[src/rtl/ulpi_phy_responder.sv]
`default_nettype none
// ============================================================================
//  Module   : ulpi_phy_responder
//  Purpose  : PHY-side ULPI endpoint. Owns DIR/NXT, serves register reads and
//             writes from a 64x8 register file, captures transmit packets and
//             injects RXCMD bytes and receive packets from a local source.
//  Revision : 1.0 - initial release
// ============================================================================
module ulpi_phy_responder #(
  parameter int          RESET_CYCLES = 8,
  parameter logic [15:0] VENDOR_ID    = 16'h0424,
  parameter logic [15:0] PRODUCT_ID   = 16'h0009,
  parameter int          NXT_THROTTLE = 0
) (
  input  logic       CLK_60M,
  input  logic       NRST_A_USB,
  input  logic [7:0] ULPI_DATA_I,
  output logic [7:0] ULPI_DATA_O,
  output logic       ULPI_DATA_OE,
  output logic       ULPI_DIR,
  output logic       ULPI_NXT,
  input  logic       ULPI_STP,
  input  logic [7:0] RXCMD_IN,
  input  logic [7:0] RX_DATA,
  input  logic       RX_VALID,
  input  logic       RX_LAST,
  output logic       RX_READY,
  output logic [7:0] TX_DATA,
  output logic       TX_STRB,
  output logic [3:0] TX_PID,
  output logic       TX_END
);

  localparam logic [5:0] c_FUN_CTRL = 6'h04;
  localparam logic [5:0] c_FUN_SET  = 6'h05;
  localparam logic [5:0] c_FUN_CLR  = 6'h06;
  localparam logic [7:0] c_RST_LAST = 8'(RESET_CYCLES - 1);
  localparam logic [7:0] c_THR_LAST = 8'(NXT_THROTTLE - 1);

  typedef enum logic [4:0] {
    S_IDLE    = 5'd0,
    S_W_CMD   = 5'd1,
    S_W_DATA  = 5'd2,
    S_W_STP   = 5'd3,
    S_R_CMD   = 5'd4,
    S_R_TURN  = 5'd5,
    S_R_DATA  = 5'd6,
    S_R_TURN2 = 5'd7,
    S_X_DATA  = 5'd8,
    S_RX_TUP  = 5'd9,
    S_RX_CMD  = 5'd10,
    S_RX_DATA = 5'd11,
    S_RX_TDN  = 5'd12,
    S_C_TUP   = 5'd13,
    S_C_CMD   = 5'd14,
    S_C_TDN   = 5'd15,
    S_RST     = 5'd16
  } state_t;

  state_t     state_q, state_d;
  logic [5:0] addr_q, addr_d;
  logic [7:0] wdata_q, wdata_d;
  logic [7:0] last_rx_q, last_rx_d;
  logic [7:0] rst_cnt_q, rst_cnt_d;
  logic [7:0] thr_cnt_q, thr_cnt_d;
  logic       thr_gap_q, thr_gap_d;
  logic [7:0] tx_data_q, tx_data_d;
  logic       tx_strb_q, tx_strb_d;
  logic [3:0] tx_pid_q, tx_pid_d;
  logic       tx_end_q, tx_end_d;

  logic [7:0] regs_q [64];

  logic [7:0] w_rd_data;
  logic [7:0] w_fc_new;
  logic [7:0] w_fc_wdata;
  logic       w_is_fc;
  logic       w_is_ro;
  logic       w_reg_we;
  logic       w_fc_we;
  logic       w_regs_clr;

  assign w_is_ro = (addr_q < 6'd4);
  assign w_is_fc = (addr_q == c_FUN_CTRL) || (addr_q == c_FUN_SET) || (addr_q == c_FUN_CLR);

  // Register read mux: IDs are constants, set/clear aliases read FUN_CTRL
  always_comb begin
    case (addr_q)
      6'h00:                w_rd_data = VENDOR_ID[7:0];
      6'h01:                w_rd_data = VENDOR_ID[15:8];
      6'h02:                w_rd_data = PRODUCT_ID[7:0];
      6'h03:                w_rd_data = PRODUCT_ID[15:8];
      c_FUN_SET, c_FUN_CLR: w_rd_data = regs_q[c_FUN_CTRL];
      default:              w_rd_data = regs_q[addr_q];
    endcase
  end

  // FUN_CTRL value that a committed write to 0x04/0x05/0x06 would produce
  always_comb begin
    case (addr_q)
      c_FUN_SET: w_fc_new = regs_q[c_FUN_CTRL] | wdata_q;
      c_FUN_CLR: w_fc_new = regs_q[c_FUN_CTRL] & ~wdata_q;
      default:   w_fc_new = wdata_q;
    endcase
  end

  // Next-state and bus output decode
  always_comb begin
    state_d      = state_q;
    addr_d       = addr_q;
    wdata_d      = wdata_q;
    last_rx_d    = last_rx_q;
    rst_cnt_d    = rst_cnt_q;
    thr_cnt_d    = thr_cnt_q;
    thr_gap_d    = 1'b0;
    tx_data_d    = tx_data_q;
    tx_strb_d    = 1'b0;
    tx_pid_d     = tx_pid_q;
    tx_end_d     = 1'b0;
    w_reg_we     = 1'b0;
    w_fc_we      = 1'b0;
    w_fc_wdata   = w_fc_new;
    w_regs_clr   = 1'b0;
    ULPI_DIR     = 1'b0;
    ULPI_DATA_OE = 1'b0;
    ULPI_NXT     = 1'b0;
    ULPI_DATA_O  = 8'h00;
    RX_READY     = 1'b0;

    case (state_q)
      S_IDLE: begin
        // Taking the bus for RX wins; any TXCMD on the bus this cycle is lost
        if (RX_VALID) begin
          state_d = S_RX_TUP;
        end else if (RXCMD_IN != last_rx_q) begin
          state_d = S_C_TUP;
        end else begin
          addr_d    = ULPI_DATA_I[5:0];
          thr_cnt_d = 8'd0;
          case (ULPI_DATA_I[7:6])
            2'b10: state_d = S_W_CMD;
            2'b11: state_d = S_R_CMD;
            2'b01: begin
              state_d  = S_X_DATA;
              tx_pid_d = ULPI_DATA_I[3:0];
            end
            default: state_d = S_IDLE;
          endcase
        end
      end

      S_W_CMD: begin
        ULPI_NXT = 1'b1;
        state_d  = S_W_DATA;
      end

      S_W_DATA: begin
        ULPI_NXT = 1'b1;
        wdata_d  = ULPI_DATA_I;
        state_d  = S_W_STP;
      end

      S_W_STP: begin
        state_d = S_IDLE;
        if (ULPI_STP) begin
          if (w_is_fc) begin
            w_fc_we = 1'b1;
            if (w_fc_new[5]) begin
              // Reset bit: clear everything, keep the rest of FUN_CTRL, drop bit5
              w_regs_clr = 1'b1;
              w_fc_wdata = w_fc_new & 8'hDF;
              last_rx_d  = 8'h00;
              rst_cnt_d  = 8'd0;
              state_d    = S_RST;
            end
          end else if (!w_is_ro) begin
            w_reg_we = 1'b1;
          end
        end
      end

      S_R_CMD: begin
        ULPI_NXT = 1'b1;
        state_d  = S_R_TURN;
      end

      S_R_TURN: begin
        ULPI_DIR = 1'b1;
        state_d  = S_R_DATA;
      end

      S_R_DATA: begin
        ULPI_DIR     = 1'b1;
        ULPI_DATA_OE = 1'b1;
        ULPI_DATA_O  = w_rd_data;
        state_d      = S_R_TURN2;
      end

      S_R_TURN2: begin
        state_d = S_IDLE;
      end

      S_X_DATA: begin
        ULPI_NXT = !thr_gap_q && !ULPI_STP;
        if (ULPI_STP) begin
          tx_end_d = 1'b1;
          state_d  = S_IDLE;
        end else if (!thr_gap_q) begin
          tx_strb_d = 1'b1;
          tx_data_d = ULPI_DATA_I;
          if (NXT_THROTTLE > 0) begin
            if (thr_cnt_q == c_THR_LAST) begin
              thr_cnt_d = 8'd0;
              thr_gap_d = 1'b1;
            end else begin
              thr_cnt_d = thr_cnt_q + 8'd1;
            end
          end
        end
      end

      S_RX_TUP: begin
        ULPI_DIR = 1'b1;
        state_d  = S_RX_CMD;
      end

      S_RX_CMD: begin
        ULPI_DIR     = 1'b1;
        ULPI_DATA_OE = 1'b1;
        ULPI_DATA_O  = RXCMD_IN;
        last_rx_d    = RXCMD_IN;
        state_d      = S_RX_DATA;
      end

      S_RX_DATA: begin
        ULPI_DIR     = 1'b1;
        ULPI_DATA_OE = 1'b1;
        if (RX_VALID) begin
          ULPI_NXT    = 1'b1;
          RX_READY    = 1'b1;
          ULPI_DATA_O = RX_DATA;
          if (RX_LAST) begin
            state_d = S_RX_TDN;
          end
        end else begin
          ULPI_DATA_O = RXCMD_IN;
        end
      end

      S_RX_TDN: begin
        state_d = S_IDLE;
      end

      S_C_TUP: begin
        ULPI_DIR = 1'b1;
        state_d  = S_C_CMD;
      end

      S_C_CMD: begin
        ULPI_DIR     = 1'b1;
        ULPI_DATA_OE = 1'b1;
        ULPI_DATA_O  = RXCMD_IN;
        last_rx_d    = RXCMD_IN;
        state_d      = S_C_TDN;
      end

      S_C_TDN: begin
        ULPI_DIR = 1'b1;
        state_d  = S_IDLE;
      end

      S_RST: begin
        ULPI_DIR = 1'b1;
        if (rst_cnt_q == c_RST_LAST) begin
          state_d = S_IDLE;
        end else begin
          rst_cnt_d = rst_cnt_q + 8'd1;
        end
      end

      default: state_d = S_IDLE;
    endcase
  end

  // Control and transmit-side state registers
  always_ff @(posedge CLK_60M or negedge NRST_A_USB) begin
    if (!NRST_A_USB) begin
      state_q   <= S_IDLE;
      addr_q    <= 6'd0;
      wdata_q   <= 8'h00;
      last_rx_q <= 8'h00;
      rst_cnt_q <= 8'd0;
      thr_cnt_q <= 8'd0;
      thr_gap_q <= 1'b0;
      tx_data_q <= 8'h00;
      tx_strb_q <= 1'b0;
      tx_pid_q  <= 4'h0;
      tx_end_q  <= 1'b0;
    end else begin
      state_q   <= state_d;
      addr_q    <= addr_d;
      wdata_q   <= wdata_d;
      last_rx_q <= last_rx_d;
      rst_cnt_q <= rst_cnt_d;
      thr_cnt_q <= thr_cnt_d;
      thr_gap_q <= thr_gap_d;
      tx_data_q <= tx_data_d;
      tx_strb_q <= tx_strb_d;
      tx_pid_q  <= tx_pid_d;
      tx_end_q  <= tx_end_d;
    end
  end

  // Register file; the FUN_CTRL update lands after a bulk clear
  always_ff @(posedge CLK_60M or negedge NRST_A_USB) begin
    if (!NRST_A_USB) begin
      for (int i = 0; i < 64; i++) begin
        regs_q[i] <= 8'h00;
      end
    end else begin
      if (w_regs_clr) begin
        for (int i = 0; i < 64; i++) begin
          regs_q[i] <= 8'h00;
        end
      end
      if (w_reg_we) begin
        regs_q[addr_q] <= wdata_q;
      end
      if (w_fc_we) begin
        regs_q[c_FUN_CTRL] <= w_fc_wdata;
      end
    end
  end

  assign TX_DATA = tx_data_q;
  assign TX_STRB = tx_strb_q;
  assign TX_PID  = tx_pid_q;
  assign TX_END  = tx_end_q;

endmodule
`default_nettype wire

[config.mk]
export PLATFORM = ihp-sg13g2
export DESIGN_NAME = ulpi_phy_responder
export DESIGN_NICKNAME = d
export VERILOG_FILES = /design/src/rtl/ulpi_phy_responder.sv
export SDC_FILE = /design/constraint.sdc
export NUM_CORES = 1
export LEC_CHECK = 0
export ABC_CLOCK_PERIOD_IN_PS = 1500
export BUFFER_PORTS_ARGS = -buffer_cell sg13g2_buf_4
export CORE_MARGIN = 25
export CORE_UTILIZATION = 45
export DETAILED_ROUTE_END_ITERATION = 12
export PLACE_DENSITY_LB_ADDON = 0.25
export SYNTH_ARGS = -nofsm -noshare
export SYNTH_HDL_FRONTEND = slang
export SYNTH_SLANG_ARGS = --single-unit
[constraint.sdc]
create_clock -name CLK_60M -period 1.5 [get_ports CLK_60M]
set_input_delay 0.225 -clock CLK_60M [delete_from_list [all_inputs] [get_ports CLK_60M]]
set_output_delay 0.225 -clock CLK_60M [all_outputs]
set_load 0.1 [all_outputs]
# Yosys cells after proc, flatten, opt, wreduce, memory -nomap -nowiden
# Cells that the tools add are included.
# totals
input_bits,29
ff_bits,561
output_inout_bits,26
word_cells,189
# op_classes
n_reduce_logical,19
addsub,1
muxes,53
eq_ne,33
order_cmp,3
n_bitwise,7
# ops
op,count
$mux 512,2
$bwmux 512,1
$mux 8,9
$pmux 5 s14,1
$bmux 8 s6,1
$demux 8 s6,1
$pmux 8 s2,3
$pmux 8 s5,1
$eq 5x4->1 const B,7
$mux 5,7
$pmux 8 s3,1
$mux 1,19
$eq 6x3->1 const B,3
$mux 6,3
$ne 2x2->1 const B,8
$eq 5x3->1 const B,3
$eq 6x2->1 const B,2
$pmux 4 s3,1
$reduce_and 4->1,3
$eq 5x2->1 const B,2
$reduce_or 9->1,1
$add 8x1->8 const B,1
$and 8x8->8,1
$eq 8x3->1 const B,1
other kinds (27),34

# Depth between registers and ports, before layout
# Gate-level depths: netlist of run 1.
# logic_depth
ltp_word,11
ltp_mapped,13
ltp_nobuf,7

# Worst setup path after synthesis of run 1
# No wires, ideal clock.
# synth_timing
kind,reg-to-output
from,register state_q[0]
to,output ULPI_DATA_O[7]
arrival_time_ns,1.882
slack_ns,-0.607
t_required_ns,1.275
path_stages_with_launch,10
path_buffers,3
path_cell_list,dfrbpq_1 > buf_8 > buf_2 > nand2_1 > nor4_1 > buf_1 > a22oi_1 > nand2_1 > nor3_1 > a21oi_1
# synth_via
elab_chain_cells,3
elab_cells_between_ends,6
classes_between,4 x eq/ne; 1 x mux; 1 x reduce/logical
# synth_lines
element,line_no,source
"start, declared",60,"state_t state_q, state_d;"
"start signal, assigned",300,state_q <= state_d;
$eq 5x4->1,130,case (state_q)
$reduce_or 2->1 (no line),-,
$pmux 8 s3 *,130,
"end, declared",18,"output logic [7:0] ULPI_DATA_O,"
# Every way passes the cells marked *; elsewhere a longest branch is shown, timed or not.

# Worst setup path after layout of run 1
# layout_timing
from,register addr_q[2]
to,output ULPI_DATA_O[0]
# layout_via
elab_chain_cells,6
elab_cells_between_ends,13
classes_between,5 x eq/ne; 5 x mux; 1 x bitwise; 2 x reduce/logical
# layout_lines
element,line_no,source
"start, declared",61,"logic [5:0] addr_q, addr_d;"
"start signal, assigned",301,addr_q <= addr_d;
$not 6->7 (not written as such),94,default: w_rd_data = regs_q[addr_q];
$bmux 8 s6,94,
$mux 8 (not written as such) (2 in series),94,
$pmux 8 s5 *,88,case (addr_q)
$pmux 8 s3 *,130,
# Every way passes the cells marked *; elsewhere a longest branch is shown, timed or not. The select of a mux whose other input is x is not followed.

==> results of run 1 <==
-- metrics by stage --
step | instances | total power [W] | util (%) | cell area [um2] | hold WS, ps
after floorplan | 2744 | 0.0246 | - | 50700 | 252
after global placement | 3449 | 0.0271 | 51.5 | 57200 | 261
after detailed placement | 3457 | 0.0271 | 51.6 | 57200 | 264
after CTS | 3582 | 0.0413 | 56.5 | 62700 | 0.710
after global routing | 3605 | 0.0425 | 57.4 | 63700 | 0.343
final | 3605 | 0.0415 | 57.4 | 63700 | 57.4
-- Yosys cell counts, drive strengths merged --
cell	number
dfrbpq	561
nor3	9
nor2	64
and2	76
nand3b	2
nand2	133
buf	365
a221oi	47
a22oi	122
mux2	93
mux4	32
nand2b	29
o21ai	550
and3	5
nand3	486
inv	35
a21oi	57
or3	1
and4	1
nor2b	17
or2	10
nor4	10
xor2	15
nand4	10
a21o	12
or4	2
-- how the worst min path moves through the flow --
stage | cells after the start | endpoint | slack [ps] | from
floorplan | 1 | regs_q[457] | 250 | regs_q[457]
global placement | 1 | regs_q[457] | 260 | regs_q[457]
detailed placement | 1 | regs_q[457] | 260 | regs_q[457]
CTS | 2 | wdata_q[3] | 0.7 | ULPI_DATA_I[3]
global route | 2 | wdata_q[3] | 0.3 | ULPI_DATA_I[3]
finish | 3 | last_rx_q[6] | 60 | RXCMD_IN[6]
-- power groups by stage --
stage	combinational [W]	clock [W]	sequential, W
final	0.00627	0.0142	0.0211
after global routing	0.00665	0.0147	0.0211
after detailed placement	0.00591	0	0.0212
after floorplan	0.00309	0	0.0215
after global placement	0.00585	0	0.0212
after CTS	0.00609	0.0142	0.0211
-- cell type report --
cell class | count | area [um2]
Timing Repair Buffer | 1127 | 13100
Fill cell | 5684 | 47300
Clock inverter | 1 | 5.44
Sequential cell | 561 | 27500
Inverter | 35 | 194
Clock buffer | 98 | 4450
Multi-Input combinational cell | 1783 | 18500
-- cells by family after synthesis --
kind of cell,after synthesis,share of synthesized area [%]
xor gates and xnor gates,15,0.433
muxes,125,5.78
buffers and inverters,400,8.97
DFF,561,54.6
and+or+nand+nor,855,14.9
AOI/OAI and AO/OA,788,15.2
-- state kept, by name (all words and copies together) (netlist names) --
| name | count |
|---|---|
| TX_PID | 4 |
| state_q | 5 |
| rst_cnt_q | 8 |
| regs_q | 512 |
| TX_END | 1 |
| TX_STRB | 1 |
| last_rx_q | 8 |
| TX_DATA | 8 |
| addr_q | 6 |
| wdata_q | 8 |
-- routing by layer --
metal	part of all wire [%]	track usage (%)	wire length, um
Metal5	0.080	0	104
Metal4	5.5	0.678	7190
Metal3	45	18.1	58300
Metal2	50	27.1	64400
-- tightest hold or removal path, cell delays in order --
cell,delay (ps)
buf_4,70
nand2_1,30
o21ai_1,40
-- timing repair --
item,in CTS,in global routing
hold buffers,6,0
endpoints found under the hold margin,8,0
pin swaps,64,75
resized for setup,131,98
setup buffers,25,32
setup endpoints to repair,540,545
==> results.txt, run 1 <==
Max-fanout violation count -> 1
R2R Path End -> regs_q[123]
Nature of the critical path endpoint -> output pin
Final ANT Viol Nets -> 0
Reg clk slew, reported paths -> 30 ps
Final Setup Violations -> 539
Synthesized area -> 50,300 um2
I/O pin total -> 55
First-pass GRT wire length -> 193 mm
Status -> complete, but fails checks
Fmax -> 0.406 GHz
CTS tree -> done
Placement Setup Slack -> -1160 ps
Core area -> 111,000 um2
Slowest cell on the critical path -> nand4_1
Net count after synthesis -> 2,773
Share of cells above drive strength 1 -> 19.1%
Cell count after synthesis -> 2,744
Peak supply drop -> 51,300 uV
Seq/Total Area, Yosys -> 54.6%
Residual DRC -> 0
Commonest non-fill, non-tap cell in the layout -> buf_1
Relative slew margins -> 80.6%
Reg2reg path depth -> 18
Well-tap cell count -> 0
Fin nets -> 3,625
WP buf/inv -> 6
Critical Path Source Type -> flop
NetSw -> 0.00909 W
Post-DP HPWL -> 100 mm
H-tree levels -> 4
Hold Crit Class -> in -> reg
Largest fanout on the critical path -> 6
Worst Clk Skew -> 16.0 ps
Top post-synthesis cells by area -> dfrbpq_1, o21ai_1, nand3_1
Reg-to-reg slack, setup -> -450 ps
Maxcap violations -> 0
Final setup margin -> -966 ps
Overflow after GRT -> 0
Failing checks -> fanout limit, setup timing
Die height -> 384 um
Least-Margin Pin Slew -> 486 ps
RSZ-0062 raised after global routing -> true
Die area -> 148,000 um2
Final setup TNS -> -168,000 ps
Setup crit start -> addr_q[2]
Post-synthesis register bit count -> 561
Pwr per Cell Area -> 652 nW/um2
Int Pwr -> 0.0324 W
Vias in the first global route -> 25,100
Avg Inst Size Synth -> 18.3 um2
Yosys warning total -> 1
Largest area contributor in the netlist -> dfrbpq_1
Part of the power in combinational logic -> 15.1%
Initial Utilization -> 45.3%
Crit path kind -> reg -> out
Drt pass-1 iters -> 5
ANT cells -> 0
Later-pin clock latency in the skew report -> 350 ps
Syn-to-layout area delta -> 26.7%
Routed WL per cell -> 36.1 um
Final Hold Vio Count -> 0
Critical Path RT -> 1270 ps
CTS Buf Count -> 88
Sequential share of power -> 50.7%
Most used cell along the critical path -> buf_8
Via count -> 25,200
Worst r2r src -> addr_q[0]
Crit share post-route -> 164%
Cell family with most CP delay -> buffers and inverters
Initial antenna violation count -> 1
CP peak stage delay -> 270 ps
Final WL -> 130 mm
Crit path time final -> 2470 ps
Max Slew Vio Count -> 0
Die width -> 384 um
Net Sw Frac -> 21.9%
Root buffer cell -> buf_16
Placement Rows -> 88
Leak -> 3480 nW
CP arrival -> 2240 ps
Largest net degree at the start of global routing -> 17
CTS sink count -> 561
Setup crit end -> ULPI_DATA_O[0]
CP cell instances -> buf_8 > buf_8 > nor2_2 > buf_8 > buf_8 > a22oi_1 > nor2_1 > o21ai_1 > nand4_1 > buf_4 > nor4_2 > o21ai_1 > buf_8
Port Buffers -> 54
Highest-count cells in the layout ignoring fill and taps -> buf_1, dfrbpq_1, o21ai_1
Clk buf depth -> 3
Placer Congestion -> 0.565
DR iter-0 viols -> 1,773
Clk network pwr share -> 34.2%
Tot GR Track Use -> 11.2%
Synth top area share -> 54.6%
Vias/cell -> 6.99
Netlist cell types -> 34
Total stage count of the critical path -> 13
No activity file was read; power rests on OpenSTA's default activity.
==> inputs of run 2 (changes only) <==
--- a/config.mk
+++ b/config.mk
@@ -5,8 +5,11 @@
 export SDC_FILE = /design/constraint.sdc
 export NUM_CORES = 1
 export LEC_CHECK = 0
+export ABC_AREA = 1
 export ABC_CLOCK_PERIOD_IN_PS = 1500
 export BUFFER_PORTS_ARGS = -buffer_cell sg13g2_buf_4
+export CELL_PAD_IN_SITES_DETAIL_PLACEMENT = 0
+export CELL_PAD_IN_SITES_GLOBAL_PLACEMENT = 1
 export CORE_MARGIN = 25
 export CORE_UTILIZATION = 45
 export DETAILED_ROUTE_END_ITERATION = 12
==> results.txt, run 2 <==
ANT cells -> 0 (unchanged)
Status -> complete, but fails checks
Worst Clk Skew -> 8.02 ps (-7.96 ps)
I/O pin total -> 55 (unchanged)
Largest fanout on the critical path -> 7 (+1)
Core area -> 114,000 um2 (+2.7%)
Nature of the critical path endpoint -> output pin
Later-pin clock latency in the skew report -> 340 ps (about the same)
Post-DP HPWL -> 99.7 mm (-0.37%)
Seq/Total Area, Yosys -> 53.0% (-1.6 points)
Relative slew margins -> 83.3% (+2.7 points)
Largest net degree at the start of global routing -> 17 (unchanged)
Clk buf depth -> 3 (unchanged)
Int Pwr -> 0.0330 W (+1.7%)
NetSw -> 0.0104 W (+14%)
Highest-count cells in the layout ignoring fill and taps -> nand3_1, nand2_1, dfrbpq_1
Vias in the first global route -> 26,600 (+6.0%)
Crit path time final -> 2220 ps (-250 ps)
First-pass GRT wire length -> 197 mm (+2.3%)
Maxcap violations -> 0 (unchanged)
Commonest cells in the netlist -> nand2_1, nand3_1, dfrbpq_1
RSZ-0062 raised after global routing -> true
Crit path kind -> reg -> out
Failing checks -> fanout limit, setup timing
Hold Crit Class -> in -> reg
Least-Margin Pin Slew -> 419 ps (-67.0 ps)
Tot GR Track Use -> 11.0% (-0.19 points)
Max reg flops -> 512 (unchanged)
Peak supply drop -> 15,500 uV (-70%)
CTS sink count -> 561 (unchanged)
Final Hold Vio Count -> 0 (unchanged)
Ys flop type -> dfrbpq_1
Most common cell in the synthesized netlist -> nand2_1
Placed inst area -> 57,900 um2 (+1.1%)
H-tree levels -> 4 (unchanged)
Root buffer cell -> buf_16
Synthesized area -> 51,900 um2 (+3.1%)
Net count after synthesis -> 3,369 (+21%)
Final ANT Viol Nets -> 0 (unchanged)
Share of cells above drive strength 1 -> 22.7% (+3.6 points)
Final Setup Violations -> 540 (+0.19%)
CP arrival -> 1990 ps (-250 ps)
Well-tap cell count -> 0 (unchanged)
Part of the power in combinational logic -> 18.0% (+2.9 points)
Clk network pwr share -> 32.9% (-1.3 points)
Fillers -> 6,086 (+7.1%)
Net Sw Frac -> 23.9% (+2.0 points)
Placer Congestion -> 0.498 (-12%)
Initial antenna violation count -> 0 (-1)
Final WL -> 132 mm (+1.3%)
CTS Buf Count -> 88 (unchanged)
Finished Cell Area -> 65,000 um2 (+2.1%)
Cell count after synthesis -> 3,340 (+22%)
CTS tree -> done
Largest area contributor in the netlist -> dfrbpq_1
Top post-synthesis cells by area -> dfrbpq_1, nand2_1, nand3_1
Drt pass-1 iters -> 7 (+2)
Pwr per Cell Area -> 666 nW/um2 (+2.3%)
Crit share post-route -> 148% (-17 points)
Fin nets -> 4,049 (+12%)
Area of the multi-input gates -> 20,800 um2 (+13%)
Die area -> 152,000 um2 (+2.7%)
Leak -> 3560 nW (+2.4%)
Overflow after GRT -> 0 (unchanged)
Die height -> 389 um (+1.3%)
Initial Utilization -> 45.5% (+0.15 points)
Die width -> 389 um (+1.3%)
Max Slew Vio Count -> 0 (unchanged)
Yosys warning total -> 1 (unchanged)
Critical Path RT -> 1270 ps (about the same)
Avg Inst Size Synth -> 15.5 um2 (-15%)
Post-synthesis register bit count -> 561 (unchanged)
Biggest register -> regs_q
WHS -> 68.0 ps (+10.6 ps)
Syn-to-layout area delta -> 25.4%
Placement Rows -> 89 (+1.1%)
Placement Setup Slack -> -754 ps (+403 ps)
Final setup margin -> -716 ps (+250 ps)
Port Buffers -> 54 (unchanged)
DR iter-0 viols -> 1,804 (+1.7%)
Critical Path Source Type -> flop
Fmax -> 0.451 GHz (+11%)
Sequential share of power -> 49.1% (-1.6 points)
Max-fanout violation count -> 1 (unchanged)
Vias/cell -> 6.49 (-7.2%)
Netlist cell types -> 29 (-15%)
Total power -> 0.0433 W (+4.4%)
Reg clk slew, reported paths -> 30 ps (about the same)
Residual DRC -> 0 (unchanged)
Register area -> 27,500 um2 (about the same)
Routed WL per cell -> 32.7 um (-9.4%)
Synth top area share -> 53.0% (-1.6 points)
Via count -> 26,100 (+3.7%)
[run 2: through the flow]
| stage | TNS (ps) | util, % | instances |
|---|---|---|---|
| finish | -147480 | 57.0 | 4029 |
| CTS | -160390 | 56.0 | 4020 |
| floorplan | -706 | - | 3340 |
| global route | -202650 | 57.0 | 4029 |
| detailed placement | -240850 | 50.8 | 3900 |
| global placement | -218050 | 50.7 | 3892 |
[run 2: worst paths after layout]
| kind | start | endpoint | slack, ps | cells after the start |
|---|---|---|---|---|
| min reg2reg | regs_q[500] | regs_q[500] | 270 | 1 |
| min in group asynchronous | NRST_A_USB | regs_q[288] | 170 | 1 |
| max reg2reg | addr_q[0] | regs_q[174] | -390 | 17 |
| max in group asynchronous | NRST_A_USB | regs_q[145] | 640 | 5 |
| min | RXCMD_IN[5] | last_rx_q[5] | 70 | 3 |
| max | addr_q[2] | ULPI_DATA_O[7] | -720 | 19 |
[run 2: power groups by stage]
stage,registers (W),logic (W),clock network (W)
after floorplan,0.0217,0.00331,0
after global placement,0.0214,0.00711,0
after detailed placement,0.0214,0.00718,0
after CTS,0.0213,0.00764,0.0143
after global routing,0.0213,0.00834,0.0148
final,0.0213,0.00779,0.0143
[run 2: layout make-up]
type,instances,area share (%)
clock buffer,98,6.84
inverter,63,0.586
multi-input combinational,2368,32.0
clock inverter,1,0.00837
sequential,561,42.3
timing repair buffer,938,18.3
[run 2: logic make-up (layout without fill, tap and decap cells)]
logic type                after synthesis  in the layout  share of synthesized area (%)
buffers and inverters                 411           1100                           8.87
and+or+nand+nor                      1814           1814                           28.2
xor gates and xnor gates                9              9                          0.252
AOI/OAI and AO/OA                     545            545                           9.65
DFF                                   561            561                           53.0
[run 2: repair_timing]
action / in CTS / in global routing
endpoints found under the setup margin: 540 / 552
resized for setup: 277 / 162
hold buffers: 1 / 0
pin swaps: 62 / 47
endpoints found under the hold margin: 1 / 0
setup buffers: 20 / 10
[run 2: routing by layer]
| layer | vias to the layer above | share of wire [%] | GRT usage, % | wire length (um) |
|---|---|---|---|---|
| Metal5 | - | 0.077 | 0 | 101 |
| Metal4 | 6 | 3.9 | 0.270 | 5070 |
| Metal3 | 684 | 45 | 18.0 | 58700 |
| Metal2 | 12500 | 51 | 26.7 | 67800 |
| Metal1 | 13000 | - | - | - |
[run 2: worst max-delay path, stage by stage (launching register included)]
cell and delay [ps]:
dfrbpq_2 220, nand2_2 70, buf_2 90, nor2b_2 40, buf_8 90, buf_16 80
buf_2 80, nand2_1 50, nand2_1 70, nor2_2 80, nand2_2 80, nand2_1 70
nand2_2 100, nor2_2 80, nand2_2 60, nand2_2 40, nand2_2 70, nand2_2 50
nand2_2 70, buf_8 120
==> inputs of run 3 (changes only) <==
--- a/config.mk
+++ b/config.mk
@@ -11,7 +11,7 @@
 export CELL_PAD_IN_SITES_DETAIL_PLACEMENT = 0
 export CELL_PAD_IN_SITES_GLOBAL_PLACEMENT = 1
 export CORE_MARGIN = 25
-export CORE_UTILIZATION = 45
+export CORE_UTILIZATION = 40
 export DETAILED_ROUTE_END_ITERATION = 12
 export PLACE_DENSITY_LB_ADDON = 0.25
 export SYNTH_ARGS = -nofsm -noshare
==> results.txt, run 3 (synthesis gave the netlist of run 2 again) <==
Drt pass-1 iters -> 5 (-2)
Final Setup Violations -> 539 (-0.19%)
Critical Path Source Type -> flop
Placer Congestion -> 0.491 (-1.5%)
Share of cells above drive strength 1 -> 20.9% (-1.8 points)
Max-fanout violation count -> 1 (unchanged)
Critical Path RT -> 1270 ps (about the same)
Biggest register -> regs_q
R2R Path End -> regs_q[127]
CTS tree -> done
Fillers -> 7,331 (+20%)
Crit path kind -> reg -> out
CP cell instances -> buf_8 > nor3_2 > buf_2 > buf_2 > buf_8 > buf_8 > nand2_1 > nand2_1 > nor2_1 > nand2_1 > nand2_1 > nand2_1 > nor2_2 > nand2_2 > nand2_2 > nand2_2 > nand2_2 > nand2_2 > buf_8
Root buffer cell -> buf_16
Reg clk slew, reported paths -> 30 ps (about the same)
Max Slew Vio Count -> 0 (unchanged)
Register area -> 27,500 um2 (unchanged)
Status -> complete, but fails checks
Least-Margin Pin Slew -> 335 ps (-83.9 ps)
Later-pin clock latency in the skew report -> 350 ps (about the same)
WP buf/inv -> 6 (+1)
Core area -> 128,000 um2 (+12%)
Largest fanout on the critical path -> 8 (+1)
Clk buf depth -> 3 (unchanged)
Setup crit end -> ULPI_DATA_O[1]
Placement Setup Slack -> -732 ps (+21.6 ps)
Crit path time final -> 2210 ps (-2.24 ps)
Relative slew margins -> 86.6% (+3.3 points)
Setup crit start -> addr_q[0]
Residual DRC -> 0 (unchanged)
Commonest non-fill, non-tap cell in the layout -> nand2_1
I/O pin total -> 55 (unchanged)
Finished Cell Area -> 64,900 um2 (-0.18%)
Final WL -> 135 mm (+2.2%)
Fmax -> 0.452 GHz (+0.10%)
Failing checks -> fanout limit, setup timing
Reg-to-reg slack, setup -> -360 ps (+30 ps)
Pwr per Cell Area -> 668 nW/um2 (+0.26%)
ANT cells -> 0 (unchanged)
Metal4 Use GR -> 0.343% (+0.072 points)
Peak supply drop -> 31,800 uV (+110%)
Fin nets -> 4,123 (+1.8%)
Vias in the first global route -> 27,000 (+1.7%)
H-tree levels -> 4 (unchanged)
Post-DP HPWL -> 103 mm (+3.0%)
CTS sink count -> 561 (unchanged)
Via count -> 26,200 (+0.042%)
CP arrival -> 1990 ps (about the same)
Vias/cell -> 6.37 (-1.8%)
Overflow after GRT -> 0 (unchanged)
Die area -> 168,000 um2 (+11%)
Worst r2r src -> addr_q[1]
RSZ-0062 raised after global routing -> true
Die height -> 410 um (+5.3%)
CTS Buf Count -> 88 (unchanged)
Nature of the critical path endpoint -> output pin
Maxcap violations -> 0 (unchanged)
Metal3 Use GR -> 17.2% (-0.83 points)
Tot GR Track Use -> 10.3% (-0.69 points)
Highest-count cells in the layout ignoring fill and taps -> nand2_1, nand3_1, dfrbpq_1
First-pass GRT wire length -> 201 mm (+1.8%)
Hold Crit Class -> in -> reg
Busiest grt layer -> Metal2
Well-tap cell count -> 0 (unchanged)
Slowest cell on the critical path -> dfrbpq_2
Final setup margin -> -713 ps (+2.24 ps)
Metal2 Track Usage GR -> 24.6% (-2.1 points)
Area of the multi-input gates -> 20,500 um2 (-1.4%)
Max reg flops -> 512 (unchanged)
Syn-to-layout area delta -> 25.2%
Initial antenna violation count -> 0 (unchanged)
Placement Rows -> 94 (+5.6%)
DR iter-0 viols -> 1,466 (-19%)
Initial Utilization -> 40.6% (-4.9 points)
CP peak stage delay -> 240 ps (+20 ps)
Hold Crit Start -> RXCMD_IN[3]
Leak -> 4370 nW (+23%)
Crit share post-route -> 148% (-0.15 points)
Largest net degree at the start of global routing -> 17 (unchanged)
Reg2reg path depth -> 18 (+1)
Cell family with most CP delay -> simple AND/OR/NAND/NOR gates
Port Buffers -> 54 (unchanged)
Worst Clk Skew -> 15.3 ps (+7.26 ps)
Final setup TNS -> -154,250 ps (-6770 ps)
Total stage count of the critical path -> 19 (unchanged)
Routed WL per cell -> 32.8 um (+0.36%)
Placed inst area -> 58,600 um2 (+1.3%)
Final ANT Viol Nets -> 0 (unchanged)
Final Hold Vio Count -> 0 (unchanged)
Die width -> 410 um (+5.3%)
run 3: changes by cell type in the layout (fill, tap and decap cells not counted), moves of 17 or more:
| cell | before | now |
|---|---|---|
| nor2_1 | 86 | 103 |
| buf_1 | 427 | 477 |
| nand2_1 | 677 | 743 |
| nor2_2 | 84 | 67 |
| nand2_2 | 195 | 129 |
| buf_16 | 134 | 112 |
| buf_4 | 179 | 220 |
run 3: layout make-up:
class,count,share of cell area [%]
clock buffer,98,6.85
inverter,63,0.581
clock inverter,1,0.00839
sequential,561,42.3
timing repair buffer,1012,18.6
multi-input combinational,2368,31.6
run 3: worst min-delay path by stage:
stage | end | slack, ps | cells past startpoint
3_5_place_dp | regs_q[507] | 270 | 1
2_1_floorplan | regs_q[456] | 260 | 1
6_report | last_rx_q[3] | 70 | 3
4_1_cts | last_rx_q[3] | 3 | 3
5_1_grt | wdata_q[2] | 9 | 3
3_3_place_gp | regs_q[487] | 260 | 1
run 3: metal layers:
metal	wire, um	vias to the layer above
Metal1	-	13100
Metal2	68800	12400
Metal3	60900	648
Metal4	4910	7
Metal5	38	-
run 3: what timing repair did:
| item | CTS | global route |
|---|---|---|
| endpoints found under the hold margin | 0 | 1 |
| hold buffers | 0 | 1 |
| endpoints found under the setup margin | 540 | 541 |
| resized for setup | 237 | 87 |
| pin swaps | 36 | 24 |
| cloned | 0 | 0 |
| setup buffers | 19 | 10 |
run 3: metrics by stage:
stage	hold slack [ps]	util, %	total power (W)	std cells
3_5_place_dp	266	45.9	0.0288	3978
3_3_place_gp	264	45.9	0.0287	3978
6_report	70.1	50.8	0.0434	4103
4_1_cts	3.06	50.4	0.0434	4095
5_1_grt	9.18	50.8	0.0446	4103
2_1_floorplan	256	-	0.0251	3340
run 3: tightest hold or removal path, stage by stage:
cell     delay, ps
buf_4           60
nand3_1         40
o21ai_1         40
run 3: report_power, final:
part / switching (W) / internal [W]
clock: 0.00484 / 0.00948
combinational: 0.00535 / 0.00243
sequential: 0.000236 / 0.0210
